This run uses the IHP SG13G2 PDK with a modified .lib file. The gates' delay, capacitance and power values were changed, so the results differ from those of the original IHP SG13G2. The other PDK files (.lef, .gds, wire RC) are unchanged.

==> config.mk <==
export PLATFORM = ihp-sg13g2
export DESIGN_NAME = apb_cmd_arbiter
export DESIGN_NICKNAME = d
export VERILOG_FILES = /design/src/rtl/apb_cmd_arbiter.sv
export SDC_FILE = /design/constraint.sdc
export NUM_CORES = 1
export LEC_CHECK = 0
export ABC_AREA = 1
export ABC_CLOCK_PERIOD_IN_PS = 2060
export BUFFER_PORTS_ARGS = -buffer_cell sg13g2_buf_2
export CORE_ASPECT_RATIO = 0.6
export CORE_MARGIN = 20
export CORE_UTILIZATION = 50
export DETAILED_ROUTE_END_ITERATION = 10
export LIB_FILES = /design/modified/sg13g2_stdcell_typ_1p20V_25C.lib
export PLACE_DENSITY_LB_ADDON = 0.1
export REMOVE_ABC_BUFFERS = 1
export SLEW_MARGIN = 20
export SYNTH_ARGS = -nofsm -noshare
export SYNTH_HDL_FRONTEND = slang
export SYNTH_SLANG_ARGS = --single-unit
export TNS_END_PERCENT = 20
==> constraint.sdc <==
create_clock -name PCLK -period 2.06 [get_ports PCLK]
set_input_delay 0.412 -clock PCLK [delete_from_list [all_inputs] [get_ports PCLK]]
set_output_delay 0.412 -clock PCLK [all_outputs]
set_load 0.05 [all_outputs]
==> src/rtl/apb_cmd_arbiter.sv <==
// Round-robin arbiter sharing one APB master command port between N_REQ requesters.
// Latches the winner's command, holds it until completion or watchdog abort, returns status.
module apb_cmd_arbiter #(
  parameter int N_REQ   = 2,
  parameter int TIMEOUT = 16
) (
  input  logic               PCLK,
  input  logic               PRESETn,
  input  logic [N_REQ-1:0]   req_valid,
  input  logic [N_REQ-1:0]   req_write,
  input  logic [N_REQ*32-1:0] req_addr,
  input  logic [N_REQ*32-1:0] req_wdata,
  output logic [N_REQ-1:0]   req_grant,
  output logic [N_REQ-1:0]   req_done,
  output logic [31:0]        req_rdata,
  output logic               req_slverr,
  output logic               TRANSFER,
  output logic               write,
  output logic               read,
  output logic [31:0]        apb_write_address,
  output logic [31:0]        apb_read_address,
  output logic [31:0]        apb_write_data,
  input  logic               PENABLE,
  input  logic               pready1,
  input  logic               PSLVERR,
  input  logic [31:0]        apb_read_out
);
  localparam int IW = $clog2(N_REQ);

  typedef enum logic [1:0] {IDLE, BUSY, DONE} state_t;

  state_t                     state_q, state_d;
  logic [IW-1:0]              last_q, last_d, win_q, win_d;
  logic [31:0]                wdog_q, wdog_d;
  logic [N_REQ-1:0][31:0]     addr_v, wdata_v;
  logic                       sel_found;
  logic [IW-1:0]              sel_idx;

  logic                       transfer_d, write_d, read_d, slverr_d;
  logic [31:0]                waddr_d, raddr_d, wdata_d, rdata_d;
  logic [N_REQ-1:0]           grant_d, done_d;

  for (genvar g = 0; g < N_REQ; g++) begin : g_unpack
    assign addr_v[g]  = req_addr[32*g +: 32];
    assign wdata_v[g] = req_wdata[32*g +: 32];
  end

  // Search starts one past the last winner so every requester gets a turn.
  always_comb begin
    sel_found = 1'b0;
    sel_idx   = '0;
    for (int i = 1; i <= N_REQ; i++) begin
      if (!sel_found && req_valid[(int'(last_q) + i) % N_REQ]) begin
        sel_found = 1'b1;
        sel_idx   = IW'((int'(last_q) + i) % N_REQ);
      end
    end
  end

  always_comb begin
    state_d    = state_q;
    last_d     = last_q;
    win_d      = win_q;
    wdog_d     = wdog_q;
    transfer_d = TRANSFER;
    write_d    = write;
    read_d     = read;
    waddr_d    = apb_write_address;
    raddr_d    = apb_read_address;
    wdata_d    = apb_write_data;
    grant_d    = req_grant;
    done_d     = '0;
    rdata_d    = req_rdata;
    slverr_d   = req_slverr;
    case (state_q)
      IDLE: if (sel_found) begin
        state_d          = BUSY;
        win_d            = sel_idx;
        wdog_d           = '0;
        transfer_d       = 1'b1;
        write_d          = req_write[sel_idx];
        read_d           = !req_write[sel_idx];
        waddr_d          = addr_v[sel_idx];
        raddr_d          = addr_v[sel_idx];
        wdata_d          = req_write[sel_idx] ? wdata_v[sel_idx] : 32'h0;
        grant_d          = '0;
        grant_d[sel_idx] = 1'b1;
      end
      BUSY: begin
        // Completion is checked first so it wins over a same-cycle timeout.
        if (PENABLE && pready1) begin
          state_d    = DONE;
          transfer_d = 1'b0;
          write_d    = 1'b0;
          read_d     = 1'b0;
          done_d     = req_grant;
          rdata_d    = write ? 32'h0 : apb_read_out;
          slverr_d   = PSLVERR;
        end else if (TIMEOUT != 0 && (wdog_q + 32'd1) == 32'(TIMEOUT)) begin
          state_d    = DONE;
          transfer_d = 1'b0;
          write_d    = 1'b0;
          read_d     = 1'b0;
          done_d     = req_grant;
          rdata_d    = 32'h0;
          slverr_d   = 1'b1;
        end else begin
          wdog_d = wdog_q + 32'd1;
        end
      end
      DONE: begin
        state_d = IDLE;
        grant_d = '0;
        last_d  = win_q;
      end
      default: state_d = IDLE;
    endcase
  end

  always_ff @(posedge PCLK or negedge PRESETn) begin
    if (!PRESETn) begin
      state_q           <= IDLE;
      last_q            <= IW'(N_REQ - 1);
      win_q             <= '0;
      wdog_q            <= '0;
      TRANSFER          <= 1'b0;
      write             <= 1'b0;
      read              <= 1'b0;
      apb_write_address <= '0;
      apb_read_address  <= '0;
      apb_write_data    <= '0;
      req_grant         <= '0;
      req_done          <= '0;
      req_rdata         <= '0;
      req_slverr        <= 1'b0;
    end else begin
      state_q           <= state_d;
      last_q            <= last_d;
      win_q             <= win_d;
      wdog_q            <= wdog_d;
      TRANSFER          <= transfer_d;
      write             <= write_d;
      read              <= read_d;
      apb_write_address <= waddr_d;
      apb_read_address  <= raddr_d;
      apb_write_data    <= wdata_d;
      req_grant         <= grant_d;
      req_done          <= done_d;
      req_rdata         <= rdata_d;
      req_slverr        <= slverr_d;
    end
  end
endmodule

==> ihp-sg13g2_excerpts/config.mk <==
# From ihp-sg13g2/config.mk (excerpt)
# The design's config.mk overrides what is set with ?=.
export DONT_USE_CELLS += \
sg13g2_lgcp_1 \
sg13g2_sighold \
sg13g2_slgcp_1 \
sg13g2_dfrbp_2
export CORE_MARGIN ?= 17.5
export PLACE_DENSITY ?= 0.65
export MIN_ROUTING_LAYER    ?= Metal2
export MAX_ROUTING_LAYER    ?= Metal5
==> ihp-sg13g2_excerpts/tech.lef <==
# From ihp-sg13g2/lef/sg13g2_tech.lef (excerpt)
LAYER Metal1
  TYPE ROUTING ;
  DIRECTION HORIZONTAL ;
  PITCH 0.42 ;
  WIDTH 0.16 ;
END Metal1
LAYER Metal2
  TYPE ROUTING ;
  DIRECTION VERTICAL ;
  PITCH 0.48 ;
  WIDTH 0.20 ;
END Metal2
LAYER Metal3
  TYPE ROUTING ;
  DIRECTION HORIZONTAL ;
  PITCH 0.42 ;
  WIDTH 0.20 ;
END Metal3
LAYER Metal4
  TYPE ROUTING ;
  DIRECTION VERTICAL ;
  PITCH 0.48 ;
  WIDTH 0.20 ;
END Metal4
LAYER Metal5
  TYPE ROUTING ;
  DIRECTION HORIZONTAL ;
  PITCH 0.42 ;
  WIDTH 0.20 ;
END Metal5
# From ihp-sg13g2/lef/sg13g2_stdcell.lef (excerpt)
SITE CoreSite
  CLASS CORE ;
  SIZE 0.48 BY 3.78 ;
END CoreSite
==> ihp-sg13g2_excerpts/setRC.tcl <==
# From ihp-sg13g2/setRC.tcl (excerpt)
# kohm/um and pF/um, for estimates until the routed wires are extracted.
set_layer_rc -layer Metal2 -resistance 2.53519E-03 -capacitance 1.69121E-04
set_layer_rc -layer Metal3 -resistance 1.54329E-03 -capacitance 1.82832E-04
set_layer_rc -layer Metal4 -resistance 6.31424E-04 -capacitance 1.66454E-04
set_layer_rc -layer Metal5 -resistance 6.84051E-04 -capacitance 8.57431E-05
set_wire_rc -signal -resistance 2.07259E-03 -capacitance 1.73072E-04
set_wire_rc -clock -resistance 2.48603E-03 -capacitance 1.44812E-04
==> ihp-sg13g2_excerpts/modified/cells.lib <==
/* Modified .lib (not the original IHP SG13G2 values) */
/* Excerpt of the modified library that the flow read. It holds, for a selection of cell families,
   the type with the most instances after synthesis of run 1. It also covers part of the worst setup
   path after layout of run 1. Some of that path's arcs have their delay table, with only the index
   points near the path's slews and loads. Further tables are examples, with their first few index
   points only. Everything else is left out. */
/* /design/modified/sg13g2_stdcell_typ_1p20V_25C.lib (modified) */
library (sg13g2_stdcell_typ_1p20V_25C) {
  delay_model : table_lookup;
  capacitive_load_unit (1,pf);
  leakage_power_unit : "1pW";
  time_unit : "1ns";
  voltage_unit : "1V";
  input_threshold_pct_fall : 50;
  input_threshold_pct_rise : 50;
  nom_voltage : 1.2;
  output_threshold_pct_fall : 50;
  output_threshold_pct_rise : 50;
  slew_lower_threshold_pct_fall : 20;
  slew_lower_threshold_pct_rise : 20;
  slew_upper_threshold_pct_fall : 80;
  slew_upper_threshold_pct_rise : 80;
  power_lut_template (POWER_7x7ds1) {
    variable_1 : input_transition_time;
    variable_2 : total_output_net_capacitance;
  }
  lu_table_template (TIMING_DELAY_7x7ds1) {
    variable_1 : input_net_transition;
    variable_2 : total_output_net_capacitance;
  }
  power_lut_template (passive_POWER_7x1ds1) {
    variable_1 : input_transition_time;
  }
  cell (sg13g2_a22oi_1) {
    area : 10.8486;
    cell_leakage_power : 190.245;
    pin (Y) {
      direction : "output";
      function : "!((A1*A2)+(B1*B2))";
      max_capacitance : 0.3;
      timing () {
        related_pin : "A1";
        timing_sense : negative_unate;
        timing_type : combinational;
        cell_rise (TIMING_DELAY_7x7ds1) {
          index_1 ("0.0186, 0.0966, 0.174");
          index_2 ("0.001, 0.0234");
          values ( \
            "0.05029, 0.172562", \
            "0.076286, 0.203536", \
            "0.091745, 0.229318" \
          );
        }
      }
    }
    pin (A1) {
      direction : "input";
      capacitance : 0.00307257;
      rise_capacitance : 0.00304976;
      fall_capacitance : 0.00309538;
    }
    pin (A2) {
      direction : "input";
      capacitance : 0.00306473;
      rise_capacitance : 0.00311559;
      fall_capacitance : 0.00301389;
    }
    pin (B1) {
      direction : "input";
      capacitance : 0.00300749;
      rise_capacitance : 0.0031433;
      fall_capacitance : 0.00287169;
    }
    pin (B2) {
      direction : "input";
      capacitance : 0.00298524;
      rise_capacitance : 0.003048;
      fall_capacitance : 0.00292248;
    }
  }
  cell (sg13g2_and2_1) {
    area : 9.072;
    cell_leakage_power : 205.039;
    pin (X) {
      direction : "output";
      function : "(A*B)";
      max_capacitance : 0.3;
      timing () {
        related_pin : "A";
        timing_sense : positive_unate;
        timing_type : combinational;
        cell_rise (TIMING_DELAY_7x7ds1) {
          index_1 ("0.0186, 0.0966");
          index_2 ("0.001, 0.0234");
          values ( \
            "0.0437563, 0.0891541", \
            "0.0650016, 0.111042" \
          );
        }
      }
    }
    pin (A) {
      direction : "input";
      capacitance : 0.00221203;
      rise_capacitance : 0.0022136;
      fall_capacitance : 0.00221044;
    }
    pin (B) {
      direction : "input";
      capacitance : 0.00220642;
      rise_capacitance : 0.00225286;
      fall_capacitance : 0.00215998;
    }
  }
  cell (sg13g2_buf_1) {
    area : 7.2576;
    cell_leakage_power : 229.459;
    pin (X) {
      direction : "output";
      function : "A";
      max_capacitance : 0.3;
      timing () {
        related_pin : "A";
        timing_sense : positive_unate;
        timing_type : combinational;
        cell_rise (TIMING_DELAY_7x7ds1) {
          index_1 ("0.0966, 0.174, 0.3294");
          index_2 ("0.0234, 0.039, 0.0648, 0.108");
          values ( \
            "0.143259, 0.18516, 0.254102, 0.369623", \
            "0.163948, 0.205769, 0.274828, 0.390194", \
            "0.194596, 0.236339, 0.305085, 0.420316" \
          );
        }
      }
    }
    pin (A) {
      direction : "input";
      capacitance : 0.00190125;
      rise_capacitance : 0.00192589;
      fall_capacitance : 0.0018766;
    }
  }
  cell (sg13g2_dfrbpq_1) {
    area : 48.9888;
    cell_leakage_power : 1005.72;
    pin (Q) {
      direction : "output";
      function : "IQ";
      max_capacitance : 0.3;
      timing () {
        related_pin : "CLK";
        timing_sense : non_unate;
        timing_type : rising_edge;
        cell_rise (TIMING_DELAY_7x7ds1) {
          index_1 ("0.0186, 0.0966");
          index_2 ("0.001, 0.0234, 0.039");
          values ( \
            "0.123486, 0.175029, 0.209249", \
            "0.153168, 0.205165, 0.239476" \
          );
        }
      }
    }
    pin (CLK) {
      direction : "input";
      capacitance : 0.00276968;
      rise_capacitance : 0.00296935;
      fall_capacitance : 0.00253673;
      internal_power () {
        rise_power (passive_POWER_7x1ds1) {
          index_1 ("0.0186, 0.0966, 0.174");
          values ( \
            "0.0138085, 0.0133256, 0.0133586" \
          );
        }
      }
    }
    pin (D) {
      direction : "input";
      capacitance : 0.00141962;
      rise_capacitance : 0.00140953;
      fall_capacitance : 0.00142972;
    }
    pin (RESET_B) {
      direction : "input";
      capacitance : 0.00508666;
      rise_capacitance : 0.00509659;
      fall_capacitance : 0.00507838;
    }
    ff (IQ,IQN) {
      clear : "RESET_B'";
      clocked_on : "CLK";
      next_state : "D";
    }
  }
  cell (sg13g2_inv_1) {
    area : 5.4432;
    cell_leakage_power : 70.5636;
    pin (Y) {
      direction : "output";
      function : "!(A)";
      max_capacitance : 0.3;
      timing () {
        related_pin : "A";
        timing_sense : negative_unate;
        timing_type : combinational;
        cell_rise (TIMING_DELAY_7x7ds1) {
          index_1 ("0.0186, 0.0966, 0.174");
          index_2 ("0.001, 0.0234, 0.039");
          values ( \
            "0.0197421, 0.081501, 0.123012", \
            "0.0382401, 0.122284, 0.165448", \
            "0.0474809, 0.154589, 0.202788" \
          );
        }
      }
    }
    pin (A) {
      direction : "input";
      capacitance : 0.0026954;
      rise_capacitance : 0.00274405;
      fall_capacitance : 0.00264677;
    }
  }
  cell (sg13g2_nand2_1) {
    area : 7.2576;
    cell_leakage_power : 119.431;
    pin (Y) {
      direction : "output";
      function : "!(A*B)";
      max_capacitance : 0.3;
    }
    pin (A) {
      direction : "input";
      capacitance : 0.0034054;
      rise_capacitance : 0.00345462;
      fall_capacitance : 0.00335618;
    }
    pin (B) {
      direction : "input";
      capacitance : 0.00351418;
      rise_capacitance : 0.00365332;
      fall_capacitance : 0.00337504;
    }
  }
  cell (sg13g2_nand4_1) {
    area : 10.8864;
    pin (Y) {
      direction : "output";
      function : "!(A*B*C*D)";
      max_capacitance : 0.3;
      timing () {
        related_pin : "A";
        timing_sense : negative_unate;
        timing_type : combinational;
        cell_fall (TIMING_DELAY_7x7ds1) {
          index_1 ("0.0186, 0.0966, 0.174");
          index_2 ("0.001, 0.0234");
          values ( \
            "0.0331425, 0.137002", \
            "0.0483046, 0.156311", \
            "0.0589877, 0.175592" \
          );
        }
      }
    }
    pin (A) {
      direction : "input";
      capacitance : 0.00338782;
      rise_capacitance : 0.00342491;
      fall_capacitance : 0.0033507;
    }
    pin (B) {
      direction : "input";
      capacitance : 0.0035522;
      rise_capacitance : 0.00366624;
      fall_capacitance : 0.00343815;
    }
    pin (C) {
      direction : "input";
      capacitance : 0.0035743;
      rise_capacitance : 0.00370334;
      fall_capacitance : 0.00344527;
    }
    pin (D) {
      direction : "input";
      capacitance : 0.00353922;
      rise_capacitance : 0.0036831;
      fall_capacitance : 0.00339536;
    }
  }
  cell (sg13g2_nor2_1) {
    area : 7.2576;
    cell_leakage_power : 189.895;
    pin (Y) {
      direction : "output";
      function : "!(A+B)";
      max_capacitance : 0.3;
      timing () {
        related_pin : "A";
        timing_sense : negative_unate;
        timing_type : combinational;
        cell_rise (TIMING_DELAY_7x7ds1) {
          index_1 ("0.0186, 0.0966");
          index_2 ("0.001, 0.0234");
          values ( \
            "0.0230713, 0.0951044", \
            "0.0360858, 0.112222" \
          );
        }
      }
      internal_power () {
        related_pin : "B";
        rise_power (POWER_7x7ds1) {
          index_1 ("0.0186, 0.0966");
          index_2 ("0.001, 0.0234");
          values ( \
            "0.00218997, 0.00259958", \
            "0.00210819, 0.00235125" \
          );
        }
      }
    }
    pin (A) {
      direction : "input";
      capacitance : 0.00307109;
      rise_capacitance : 0.0030423;
      fall_capacitance : 0.00309987;
    }
    pin (B) {
      direction : "input";
      capacitance : 0.00294825;
      rise_capacitance : 0.0030227;
      fall_capacitance : 0.00287379;
    }
  }
  cell (sg13g2_nor3_1) {
    area : 9.072;
    pin (Y) {
      direction : "output";
      function : "!(A+B+C)";
      max_capacitance : 0.3;
      timing () {
        related_pin : "C";
        timing_sense : negative_unate;
        timing_type : combinational;
        cell_rise (TIMING_DELAY_7x7ds1) {
          index_1 ("0.0186, 0.0966");
          index_2 ("0.001, 0.0234, 0.039");
          values ( \
            "0.0302335, 0.140747, 0.215884", \
            "0.0439604, 0.156926, 0.232359" \
          );
        }
      }
    }
    pin (A) {
      direction : "input";
      capacitance : 0.00304109;
      rise_capacitance : 0.00299983;
      fall_capacitance : 0.00308234;
    }
    pin (B) {
      direction : "input";
      capacitance : 0.00305248;
      rise_capacitance : 0.00304278;
      fall_capacitance : 0.0030622;
    }
    pin (C) {
      direction : "input";
      capacitance : 0.00292775;
      rise_capacitance : 0.00300594;
      fall_capacitance : 0.00284955;
    }
  }
  cell (sg13g2_o21ai_1) {
    area : 9.072;
    cell_leakage_power : 138.038;
    pin (Y) {
      direction : "output";
      function : "!((A1+A2)*B1)";
      max_capacitance : 0.3;
      timing () {
        related_pin : "A1";
        timing_sense : negative_unate;
        timing_type : combinational;
        cell_rise (TIMING_DELAY_7x7ds1) {
          index_1 ("0.0186, 0.0966, 0.174");
          index_2 ("0.001, 0.0234");
          values ( \
            "0.0374312, 0.125231", \
            "0.053395, 0.143378", \
            "0.063775, 0.158908" \
          );
        }
      }
      internal_power () {
        related_pin : "B1";
        rise_power (POWER_7x7ds1) {
          index_1 ("0.0186, 0.0966");
          index_2 ("0.001, 0.0234");
          values ( \
            "0.00222672, 0.00290197", \
            "0.00202507, 0.00259164" \
          );
        }
      }
    }
    pin (A1) {
      direction : "input";
      capacitance : 0.00397843;
      rise_capacitance : 0.00408773;
      fall_capacitance : 0.00386913;
    }
    pin (A2) {
      direction : "input";
      capacitance : 0.00394191;
      rise_capacitance : 0.0041625;
      fall_capacitance : 0.00372132;
    }
    pin (B1) {
      direction : "input";
      capacitance : 0.00378736;
      rise_capacitance : 0.00389355;
      fall_capacitance : 0.00368118;
    }
  }
}
The following results are with the modified .lib, not the original.
Use of the excerpt's cells after synthesis of run 1
- cells by type (library cell ; count ; area of all instances (um2)):
    dfrbpq_1 ; 140 ; 6858.4
    o21ai_1 ; 134 ; 1215.6
    nor2_1 ; 120 ; 870.9
    inv_1 ; 107 ; 582.4
    nand2_1 ; 92 ; 667.7
    buf_1 ; 77 ; 558.8
    nor3_1 ; 46 ; 417.3
    nand4_1 ; 34 ; 370.1
    a22oi_1 ; 32 ; 347.2
    and2_1 ; 1 ; 9.1
    types not in the excerpt (12) ; 100 ; 1072.3
    all cells ; 883 ; 12969.9

Cell delays on the worst setup path of the routed design of run 1
Loads are pin plus wire capacitance. Wire resistance can move a delay away from a plain table lookup.
- path kind: reg2reg
- clock arrival at the launching flip-flop: 0.3203 ns
- arcs (library cell ; arc ; transitions ; wire delay to the input (ns) ; slew at the input (ns) ; load capacitance (pF) ; cell delay (ns) ; arrival at the output (ns)):
    dfrbpq_1 ; CLK to Q ; rise to rise ; 0.0000 ; 0.0228 ; 0.0191 ; 0.1668 ; 0.4870
    nand2_2 ; B to Y ; rise to fall ; 0.0001 ; 0.0673 ; 0.0174 ; 0.0504 ; 0.5375
    nor3_2 ; C to Y ; fall to rise ; 0.0003 ; 0.0388 ; 0.0243 ; 0.0872 ; 0.6249
    nand4_1 ; A to Y ; rise to fall ; 0.0002 ; 0.0999 ; 0.0199 ; 0.1402 ; 0.7653
    nor3_2 ; C to Y ; fall to rise ; 0.0003 ; 0.1435 ; 0.0233 ; 0.1026 ; 0.8682
    nand4_1 ; A to Y ; rise to fall ; 0.0005 ; 0.1024 ; 0.0075 ; 0.0804 ; 0.9491
    nor3_1 ; C to Y ; fall to rise ; 0.0000 ; 0.0714 ; 0.0099 ; 0.0843 ; 1.0334
    nand3_1 ; A to Y ; rise to fall ; 0.0001 ; 0.0884 ; 0.0126 ; 0.0824 ; 1.1159
    nor3_1 ; C to Y ; fall to rise ; 0.0001 ; 0.0752 ; 0.0174 ; 0.1225 ; 1.2386
    nand3_1 ; A to Y ; rise to fall ; 0.0002 ; 0.1369 ; 0.0112 ; 0.0865 ; 1.3253
    nor3_1 ; C to Y ; fall to rise ; 0.0002 ; 0.0734 ; 0.0054 ; 0.0618 ; 1.3873
    nor2_1 ; B to Y ; rise to fall ; 0.0000 ; 0.0604 ; 0.0037 ; 0.0226 ; 1.4099
    nor2_1 ; B to Y ; fall to rise ; 0.0000 ; 0.0159 ; 0.0106 ; 0.0501 ; 1.4600
    nor3_2 ; B to Y ; rise to fall ; 0.0000 ; 0.0556 ; 0.0108 ; 0.0287 ; 1.4888
    nor3_2 ; C to Y ; fall to rise ; 0.0001 ; 0.0193 ; 0.0250 ; 0.0850 ; 1.5739
    buf_1 ; A to X ; rise to rise ; 0.0003 ; 0.1047 ; 0.0259 ; 0.1520 ; 1.7262
    buf_1 ; A to X ; rise to rise ; 0.0004 ; 0.1075 ; 0.0427 ; 0.1972 ; 1.9237
    nor3_1 ; C to Y ; rise to fall ; 0.0014 ; 0.1718 ; 0.0061 ; 0.0444 ; 1.9694
    nor2_1 ; A to Y ; fall to rise ; 0.0001 ; 0.0298 ; 0.0033 ; 0.0324 ; 2.0019
- arrival time: 2.0019 ns
- required time: 2.2912 ns
- slack: 0.2894 ns

The following results are with the modified .lib, not the original.
==> impl_metrics.json, run 1 <==
{
  "run_status": "finished, violations left",
  "violations": "max-fanout violations",
  "fmax_ghz": 0.565,
  "final_util_pct": 69.1,
  "critical_path_class": "flop to flop",
  "pre_cts_ws_ns": 0.318,
  "vias": 7088,
  "synth.distinct_cells": 22,
  "antenna_found_initial": 0,
  "clk_latency_ns": 0.33,
  "area_growth_pct": 33.6,
  "fp-row-count": 32,
  "synthTopCellsByArea": "dfrbpq_1 (53%), o21ai_1 (9.4%), nor2_1 (6.7%)",
  "finalSetupViolations": 0,
  "cp_max_fo": 8,
  "cts_tree": "done",
  "drv_fanout": 1,
  "timing.final.ws_setup_ns": 0.289,
  "start_util_pct": 51.7,
  "fin_crit_sh_pct": 86.0,
  "first_global_vias": 7368,
  "stdcell_count": 1265,
  "slew_headroom_pct": 90.4,
  "drc_errors": 0,
  "boundaryPins": 305,
  "yosys_warnings": 1,
  "synth_area_um2": 13000,
  "drv_slew": 0,
  "hold_ws_ns": 0.203,
  "vias_per_cell": 5.60,
  "placed_area_um2": 15800,
  "cts_sinks": 140,
  "hold_class": "flop to flop",
  "cts-root-buf": "buf_8",
  "core_area_um2": 25100,
  "worst_pin_slew_ns": 0.241,
  "wl_um": 34600,
  "final_layout_size_suffix_gt1_share_pct": 29.3,
  "gr-max-usage-layer": "Metal2",
  "finalPower_mw": 18.4,
  "p_leak_nw": 983,
  "drt_pass1_iterations": 4,
  "n_fill_cell": 1230,
  "grt_use_metal4_pct": 0.199,
  "postSynthCellCount": 883,
  "required_ns": 2.29,
  "cts_setup_buffers": 0,
  "dp_cells": 1204,
  "grt_first_pass_wirelength_um": 50700,
  "hold_buffers": 0,
  "cap_viol_max_count": 0,
  "wl_per_cell_um": 27.3,
  "grt_start_max_net_pins": 17,
  "start_kind": "flop",
  "clk_transition_reported_paths_ns": 0.02,
  "fin_area_um2": 17300,
  "power_density_nw_per_um2": 1060,
  "grt_use_metal3_pct": 18.2,
  "final-hold-violation-count": 0,
  "critPathCaptureType": "flop",
  "synth-seq-cells": 140,
  "diodes": 0,
  "worst_ep_arrival_time_ns": 2.00,
  "numCtsBuffers": 49,
  "gr-usage-metal2_pct": 25.7,
  "drt-initial-drc-count": 319,
  "max-vdd-ir-drop_v": 0.0444,
  "multi_input_area_um2": 4790,
  "die_h_um": 165,
  "grt_usage_pct": 10.8,
  "overflow": 0,
  "routabilityCongestion": 0.597,
  "worst-r2r-cell-count": 18,
  "syn_area_per_cell_um2": 14.7,
  "rsz0062_at_grt": "no",
  "dieArea_um2": 40800,
  "nWellTaps": 0,
  "htreeDepth": 5,
  "fin_tns_setup_ns": 0,
  "clk_path_buf_depth": 3,
  "synth_top_area_share_pct": 52.9,
  "hpwl_um": 28200,
  "finClkSkew_ns": 0.00907,
  "period_minus_slack_ns": 1.77,
  "die_x_um": 248,
  "port_buffers": 304,
  "whs_path_depth": 2,
  "ys_seq_area_share_pct": 52.9,
  "ant_nets": 0,
  "nets": 1424,
  "ctsResizeCount": 0,
  "regArea_um2": 6860,
  "synth_area_leader_cell": "dfrbpq_1"
}
==> flip-flops by register name (all words and copies together) (netlist names), 2 cells and up <==
| register | cells |
|---|---|
| apb_read_address | 32 |
| apb_write_data | 32 |
| req_rdata | 32 |
| wdog_q | 32 |
| req_done | 2 |
| req_grant | 2 |
| state_q | 2 |
==> worst max-delay path, stage by stage (launching register included) <==
cell and delay, ns:
dfrbpq_1 0.17, nand2_2 0.05, nor3_2 0.09, nand4_1 0.14, nor3_2 0.10, nand4_1 0.08, nor3_1 0.08, nand3_1 0.08
nor3_1 0.12, nand3_1 0.09, nor3_1 0.06, nor2_1 0.02, nor2_1 0.05, nor3_2 0.03, nor3_2 0.09, buf_1 0.15
buf_1 0.20, nor3_1 0.04, nor2_1 0.03
==> metal layers <==
layer | vias to the layer above | routed length [um]
Metal2 | 3251 | 18100
Metal3 | 116 | 15700
Metal5 | - | 0
Metal1 | 3721 | -
Metal4 | 0 | 726
==> cells by family after synthesis <==
group           count (synthesis)  synth area share [%]
compound gates                171                  12.5
buf+inv                       195                  10.2
flops                         140                  52.9
simple gates                  377                  24.4
==> cells in the final DEF (no fill, tap or decap) <==
cell      synthesis  routed
inv_1           107     119
nor2_2            1       1
nor3_2            9       9
nand2_2           1       1
nor2_1          120     120
nand2b_1         34      34
nor2b_2           1       1
buf_1            77      99
nor3_1           46      46
nand3_1          16      16
dfrbpq_1        140     140
inv_2             1       1
buf_8             6      33
nand4_1          34      34
buf_16            0      16
a21oi_1           3       3
and2_1            1       1
a21o_1            2       2
buf_2             4     309
nor2b_1          22      22
nand2_1          92      92
a22oi_1          32      32
o21ai_1         134     134
==> worst paths after layout <==
kind,start,to,slack (ns)
worst max register to register,wdog_q[0]$_DFFE_PN0P_,wdog_q[5]$_DFFE_PN0P_,0.29
worst min-delay path,apb_write_data[1]$_DFFE_PN0P_,apb_write_data[1]$_DFFE_PN0P_,0.20
max in group asynchronous,PRESETn,req_rdata[3]$_DFFE_PN0P_,1.14
min in group asynchronous,PRESETn,apb_write_data[18]$_DFFE_PN0P_,0.30
worst max-delay path,wdog_q[0]$_DFFE_PN0P_,wdog_q[5]$_DFFE_PN0P_,0.29
worst min register to register,apb_write_data[1]$_DFFE_PN0P_,apb_write_data[1]$_DFFE_PN0P_,0.20
==> cells in the mapped netlist <==
| master | instances |
|---|---|
| nor2_2 | 1 |
| nor2_1 | 120 |
| nor2b_2 | 1 |
| and2_1 | 1 |
| buf_2 | 4 |
| nand2_1 | 92 |
| nand3_1 | 16 |
| buf_1 | 77 |
| nor3_2 | 9 |
| a22oi_1 | 32 |
| inv_2 | 1 |
| o21ai_1 | 134 |
| nand2b_1 | 34 |
| a21o_1 | 2 |
| nor2b_1 | 22 |
| a21oi_1 | 3 |
| nand4_1 | 34 |
| inv_1 | 107 |
| buf_8 | 6 |
| dfrbpq_1 | 140 |
| nand2_2 | 1 |
| nor3_1 | 46 |
==> where the power goes <==
group / total (mW) / switching (mW) / internal (mW)
Clock: 4.98 / 0.927 / 4.05
Sequential: 7.29 / 0.546 / 6.74
Combinational: 6.12 / 3.82 / 2.31
==> layout make-up <==
class	count	area share, %
flip-flops and latches	140	39.6
multi-input cells	548	27.6
repair buffers	408	20.3
clock buffers	49	8.68
inverters	108	3.40
clock inverters	12	0.377
(Power assumes the default switching activity.)
==> run 2: changes to the inputs <==
Settings changed: ABC_CLOCK_PERIOD_IN_PS 2060 to 1600, CORE_UTILIZATION 50 to 46, RECOVER_POWER set to 100.
Clock period 2.06 ns to 1.6 ns, I/O delays scaled along.
The following results are with the modified .lib, not the original.
==> run 2 against run 1 <==
  * The run still ends with max-fanout violations unresolved
  * First-iteration DRC count fell by 21%
  * Maximum frequency grew 17%
  * Sequential power increased by 29%
  * Non-clock buffer count rose by 29
  * Combinational power increased by 28%
==> impl_metrics.json, run 2 (same netlist as run 1, synthesis figures left out) <==
{
  "hold_path_startpoint": "apb_read_out[3]",
  "drt-initial-drc-count": 251,
  "grt_use_metal4_pct": 0.0507,
  "cap_viol_max_count": 0,
  "wl_per_cell_um": 27.9,
  "slew_headroom_pct": 89.5,
  "hold_path_end": "req_rdata[3]$_DFFE_PN0P_",
  "wl_metal2_um": 19200,
  "hold_buffers": 0,
  "nets": 1453,
  "timing.final.ws_setup_ns": 0.0904,
  "finalSetupViolations": 0,
  "finalPower_mw": 23.7,
  "stdcell_count": 1294,
  "drc_errors": 0,
  "boundaryPins": 305,
  "overflow": 0,
  "vias": 7261,
  "first_global_vias": 7439,
  "path_cells": "nand2_2 -> nor3_2 -> nand4_1 -> nor3_2 -> nand4_1 -> nor3_2 -> nand3_1 -> nor3_2 -> nand3_1 -> buf_1 -> nand2_1 -> nand3_1 -> nor3_2 -> nor3_2 -> nor2_2 -> buf_8 -> nor2_2 -> nor2_2",
  "final-hold-violation-count": 0,
  "timing.rr.start": "wdog_q[0]$_DFFE_PN0P_",
  "grt_start_max_net_pins": 17,
  "pre_cts_ws_ns": 0.0459,
  "critPathSlowestCell": "dfrbpq_2",
  "finClkSkew_ns": 0.0145,
  "required_ns": 1.83,
  "layout.cells.most_common": "buf_1",
  "worst_ep_arrival_time_ns": 1.74,
  "power_density_nw_per_um2": 1350,
  "critPathTopFamily": "simple AND/OR/NAND/NOR gates",
  "final_layout_size_suffix_gt1_share_pct": 21.3,
  "p_leak_nw": 1100,
  "cts_tree": "done",
  "drv_slew": 0,
  "grt_first_pass_wirelength_um": 52600,
  "ff2ff_setup_slack_ns": 0.09,
  "run_status": "finished, violations left",
  "core_area_um2": 27000,
  "final_util_pct": 65.1,
  "rsz0062_at_grt": "yes",
  "hold_class": "input pin to flop",
  "vias_per_cell": 5.61,
  "antenna_found_initial": 0,
  "gr-max-usage-layer": "Metal2",
  "cts_sinks": 140,
  "clk_path_buf_depth": 3,
  "htreeDepth": 5,
  "crit_buf_inv": 2,
  "slowest_delay_ns": 0.15,
  "period_minus_slack_ns": 1.51,
  "cp_max_fo": 8,
  "worst_pin_slew_ns": 0.262,
  "wl_metal3_um": 15900,
  "ant_nets": 0,
  "cts-root-buf": "buf_8",
  "grt_usage_pct": 10.5,
  "drv_fanout": 1,
  "hpwl_um": 29400,
  "max-vdd-ir-drop_v": 0.0337,
  "routabilityCongestion": 0.565,
  "gr-usage-metal2_pct": 25.9,
  "final_cell_mix": "buf_1 (253), buf_2 (174), dfrbpq_1 (137)",
  "diodes": 0,
  "port_buffers": 304,
  "critPathCaptureType": "flop",
  "area_growth_pct": 35.4,
  "critical_path_class": "flop to flop",
  "die_h_um": 170,
  "r2r-end": "wdog_q[27]$_DFFE_PN0P_",
  "die_x_um": 257,
  "dieArea_um2": 43700,
  "worst-r2r-cell-count": 18,
  "fmax_ghz": 0.662,
  "nWellTaps": 0,
  "clk_transition_reported_paths_ns": 0.03,
  "fin_crit_sh_pct": 94.3,
  "clk_latency_ns": 0.33,
  "numCtsBuffers": 49,
  "cp_common_cell": "nor3_2",
  "drt_pass1_iterations": 4,
  "start_util_pct": 48.0,
  "wl_metal4_um": 977,
  "fp-row-count": 33,
  "violations": "max-fanout violations",
  "dp_cells": 1219,
  "grt_use_metal3_pct": 17.1,
  "whs_path_depth": 3,
  "start_kind": "flop",
  "wl_um": 36000
}
[run 2: cell count changes in the layout (fill, tap and decap cells not counted), sizes merged]
| cell | change |
|---|---|
| buf | +29 |
[run 2: layout make-up]
| type | instances | area, um^2 |
|---|---|---|
| Multi-Input combinational cell | 548 | 4900 |
| Fill cell | 1466 | 9440 |
| Timing Repair Buffer | 437 | 3640 |
| Clock buffer | 49 | 1500 |
| Sequential cell | 140 | 6860 |
| Clock inverter | 12 | 65.3 |
| Inverter | 108 | 590 |
[run 2: what timing repair did]
item                       4_1_cts  5_1_grt
gates resized for setup          0       55
setup endpoints to repair        0       57
setup buffers                    0       14
hold endpoints to repair         0        0
[run 2: worst max-delay path by stage]
stage / from / to / depth (start not counted)
floorplan: req_valid[0] / apb_read_address[0]$_DFFE_PN0P_ / 4
global placement: wdog_q[0]$_DFFE_PN0P_ / wdog_q[5]$_DFFE_PN0P_ / 19
detailed placement: wdog_q[0]$_DFFE_PN0P_ / read$_DFFE_PN0P_ / 21
CTS: wdog_q[0]$_DFFE_PN0P_ / read$_DFFE_PN0P_ / 23
global route: wdog_q[0]$_DFFE_PN0P_ / wdog_q[25]$_DFFE_PN0P_ / 20
finish: wdog_q[0]$_DFFE_PN0P_ / wdog_q[27]$_DFFE_PN0P_ / 18
[run 2: worst min-delay path: stages]
cell and delay (ns):
buf_2 0.05, nand4_1 0.03, o21ai_1 0.02
[run 2: routing by layer]
metal   part of all wire, %  vias up
Metal5                0.055        -
Metal4                  2.7        2
Metal3                   44      145
Metal2                   53     3340
Metal1                    -     3774
[run 2: stage by stage]
stage	hold slack (ns)	TNS (ns)	cell area (um^2)
final	0.116	0	17600
after global routing	0.0700	-0.584	17600
after CTS	0.0974	0	17400
after detailed placement	0.199	0	15900
after global placement	0.198	0	15900
after floorplan	0.197	-49.95	12200
[run 2: where the power goes]
group	internal [mW]	switching [mW]
Sequential	8.69	0.688
Combinational	2.80	5.07
Clock	5.22	1.21
==> run 3: changes to the inputs <==
Settings changed: BUFFER_PORTS_ARGS -buffer_cell sg13g2_buf_2 to not set, CAP_MARGIN set to 20, CORE_UTILIZATION 46 to 50, DONT_BUFFER_PORTS set to 1.
The following results are with the modified .lib, not the original.
==> run 3 against run 2 <==
  * The flow still finishes with violations (max-fanout violations)
  * Setup slack lost 0.049 ns
  * Combinational power shrank 51%
  * Total power shrank 5.6%
  * Hold slack lost 0.055 ns
  * Largest cell class unchanged
  * Sequential power grew 29%
  * Critical endpoint is now wdog_q[12]$_DFFE_PN0P_
  * Cell count shrank 25%
  * Sequential share of layout area grew 7.2 points
  * Global-route usage shrank 0.99 points
  * Wire length shrank 14%
  * Die area shrank 6.5%
  * Final area shrank 15%
==> impl_metrics.json, run 3 (same netlist as run 1, synthesis figures left out) <==
{
  "wl_metal4_um": 930,
  "grt_use_metal4_pct": 0,
  "grt_usage_pct": 9.53,
  "wl_per_cell_um": 32.0,
  "fmax_ghz": 0.642,
  "drt_pass1_iterations": 4,
  "clk_transition_reported_paths_ns": 0.03,
  "whs_path_depth": 2,
  "worst_ep_arrival_time_ns": 1.79,
  "ant_nets": 0,
  "timing.rr.start": "wdog_q[0]$_DFFE_PN0P_",
  "critPathCaptureType": "flop",
  "grt_start_max_net_pins": 141,
  "cts_sinks": 140,
  "placed_area_um2": 12900,
  "drv_fanout": 1,
  "critical_path_class": "flop to flop",
  "clk_latency_ns": 0.33,
  "ff2ff_setup_slack_ns": 0.04,
  "cap_viol_max_count": 0,
  "port_buffers": 0,
  "nWellTaps": 0,
  "rsz0062_at_grt": "yes",
  "cp_max_fo": 7,
  "wl_metal3_um": 14100,
  "slew_headroom_pct": 84.1,
  "routabilityCongestion": 0.581,
  "final_layout_size_suffix_gt1_share_pct": 10.5,
  "start_kind": "flop",
  "first_global_vias": 6394,
  "worst-r2r-cell-count": 21,
  "diodes": 0,
  "start_util_pct": 51.7,
  "fin_area_um2": 14800,
  "vias_per_cell": 6.49,
  "drv_slew": 0,
  "hold_class": "input pin to flop",
  "gr-max-usage-layer": "Metal2",
  "die_h_um": 165,
  "final-hold-violation-count": 0,
  "hold_path_startpoint": "apb_read_out[17]",
  "finalSetupViolations": 0,
  "hpwl_um": 23700,
  "die_x_um": 248,
  "core_area_um2": 25100,
  "antenna_found_initial": 0,
  "grt_first_pass_wirelength_um": 44900,
  "overflow": 0,
  "hold_buffers": 0,
  "run_status": "finished, violations left",
  "hold_path_end": "req_rdata[17]$_DFFE_PN0P_",
  "power_density_nw_per_um2": 1500,
  "boundaryPins": 305,
  "htreeDepth": 5,
  "fp-row-count": 32,
  "drt-initial-drc-count": 332,
  "fin_tns_setup_ns": 0,
  "wl_um": 31000,
  "nets": 1128,
  "period_minus_slack_ns": 1.56,
  "cts-root-buf": "buf_8",
  "p_leak_nw": 1120,
  "cts_tree": "done",
  "fin_crit_sh_pct": 97.4,
  "vias": 6287,
  "numCtsBuffers": 49,
  "worst_pin_slew_ns": 0.400,
  "layout.cells.most_common": "dfrbpq_1",
  "final_cell_mix": "dfrbpq_1 (136), o21ai_1 (134), inv_1 (119)",
  "area_growth_pct": 14.5,
  "finClkSkew_ns": 0.0140,
  "drc_errors": 0,
  "clk_path_buf_depth": 3,
  "wl_metal2_um": 15900,
  "required_ns": 1.83,
  "grt_use_metal3_pct": 16.3,
  "violations": "max-fanout violations",
  "gr-usage-metal2_pct": 22.6,
  "max-vdd-ir-drop_v": 0.0194,
  "r2r-end": "wdog_q[12]$_DFFE_PN0P_",
  "dieArea_um2": 40800
}
## run 3: worst max-delay path by stage
stage / start / end / slack [ns] / cells after the start
after floorplan: req_valid[0] / apb_read_address[0]$_DFFE_PN0P_ / -0.64 / 4
after global placement: wdog_q[0]$_DFFE_PN0P_ / req_rdata[20]$_DFFE_PN0P_ / 0.07 / 18
after detailed placement: wdog_q[0]$_DFFE_PN0P_ / req_rdata[5]$_DFFE_PN0P_ / 0.01 / 18
after CTS: wdog_q[0]$_DFFE_PN0P_ / req_done[0]$_DFF_PN0_ / 0.007 / 19
after global routing: wdog_q[0]$_DFFE_PN0P_ / wdog_q[14]$_DFFE_PN0P_ / -0.06 / 21
final: wdog_q[0]$_DFFE_PN0P_ / wdog_q[12]$_DFFE_PN0P_ / 0.04 / 21
## run 3: report_power, final
group,switching (mW),internal [mW],total [mW]
Clock,1.21,5.22,6.43
Sequential,3.36,8.71,12.1
Combinational,2.04,1.80,3.84
## run 3: per-stage QoR
stage	worst slack (ns)	util (%)	cells	power, mW	hold WS (ns)
after global placement	0.0699	51.3	882	15.4	0.207
after floorplan	-0.640	-	796	14.0	0.197
after CTS	0.00683	57.6	943	22.0	0.0255
after detailed placement	0.0108	51.3	882	15.5	0.211
final	0.0414	59.2	969	22.3	0.0610
after global routing	-0.0631	59.2	969	23.2	0.0202
## run 3: what timing repair did
| item | 4_1_cts | 5_1_grt |
|---|---|---|
| resized for setup | 1 | 43 |
| endpoints found under the setup margin | 6 | 69 |
| endpoints found under the hold margin | 0 | 0 |
| pin swaps | 0 | 23 |
| setup buffers | 0 | 26 |
| gates cloned | 0 | 0 |
## run 3: routing by layer
layer   part of all wire (%)  up-vias
Metal5                  0.11        -
Metal2                    51     2969
Metal1                     -     3133
Metal4                   3.0        6
Metal3                    46      179
## run 3: critical path, stage by stage, from the launching register on
cell and delay, ns:
dfrbpq_2 0.15, nand2_2 0.04, nor3_2 0.07, nand3_1 0.07, nor3_2 0.07, nand3_1 0.08
nor3_2 0.09, nand3_1 0.08, nor3_2 0.07, nand3_1 0.09, buf_2 0.10, nand2_2 0.02
nand2_2 0.03, nor2_2 0.02, nand3_1 0.05, nor3_2 0.06, nor3_2 0.05, nor2_2 0.11
buf_1 0.10, buf_1 0.07, nor2b_1 0.02, nor2_1 0.03
## run 3: final cells by class
class	count	area (um^2)
Clock buffer	49	1500
Clock inverter	12	65.3
Fill cell	1342	10200
Inverter	108	593
Multi-Input combinational cell	548	4860
Sequential cell	140	6870
Timing Repair Buffer	112	956
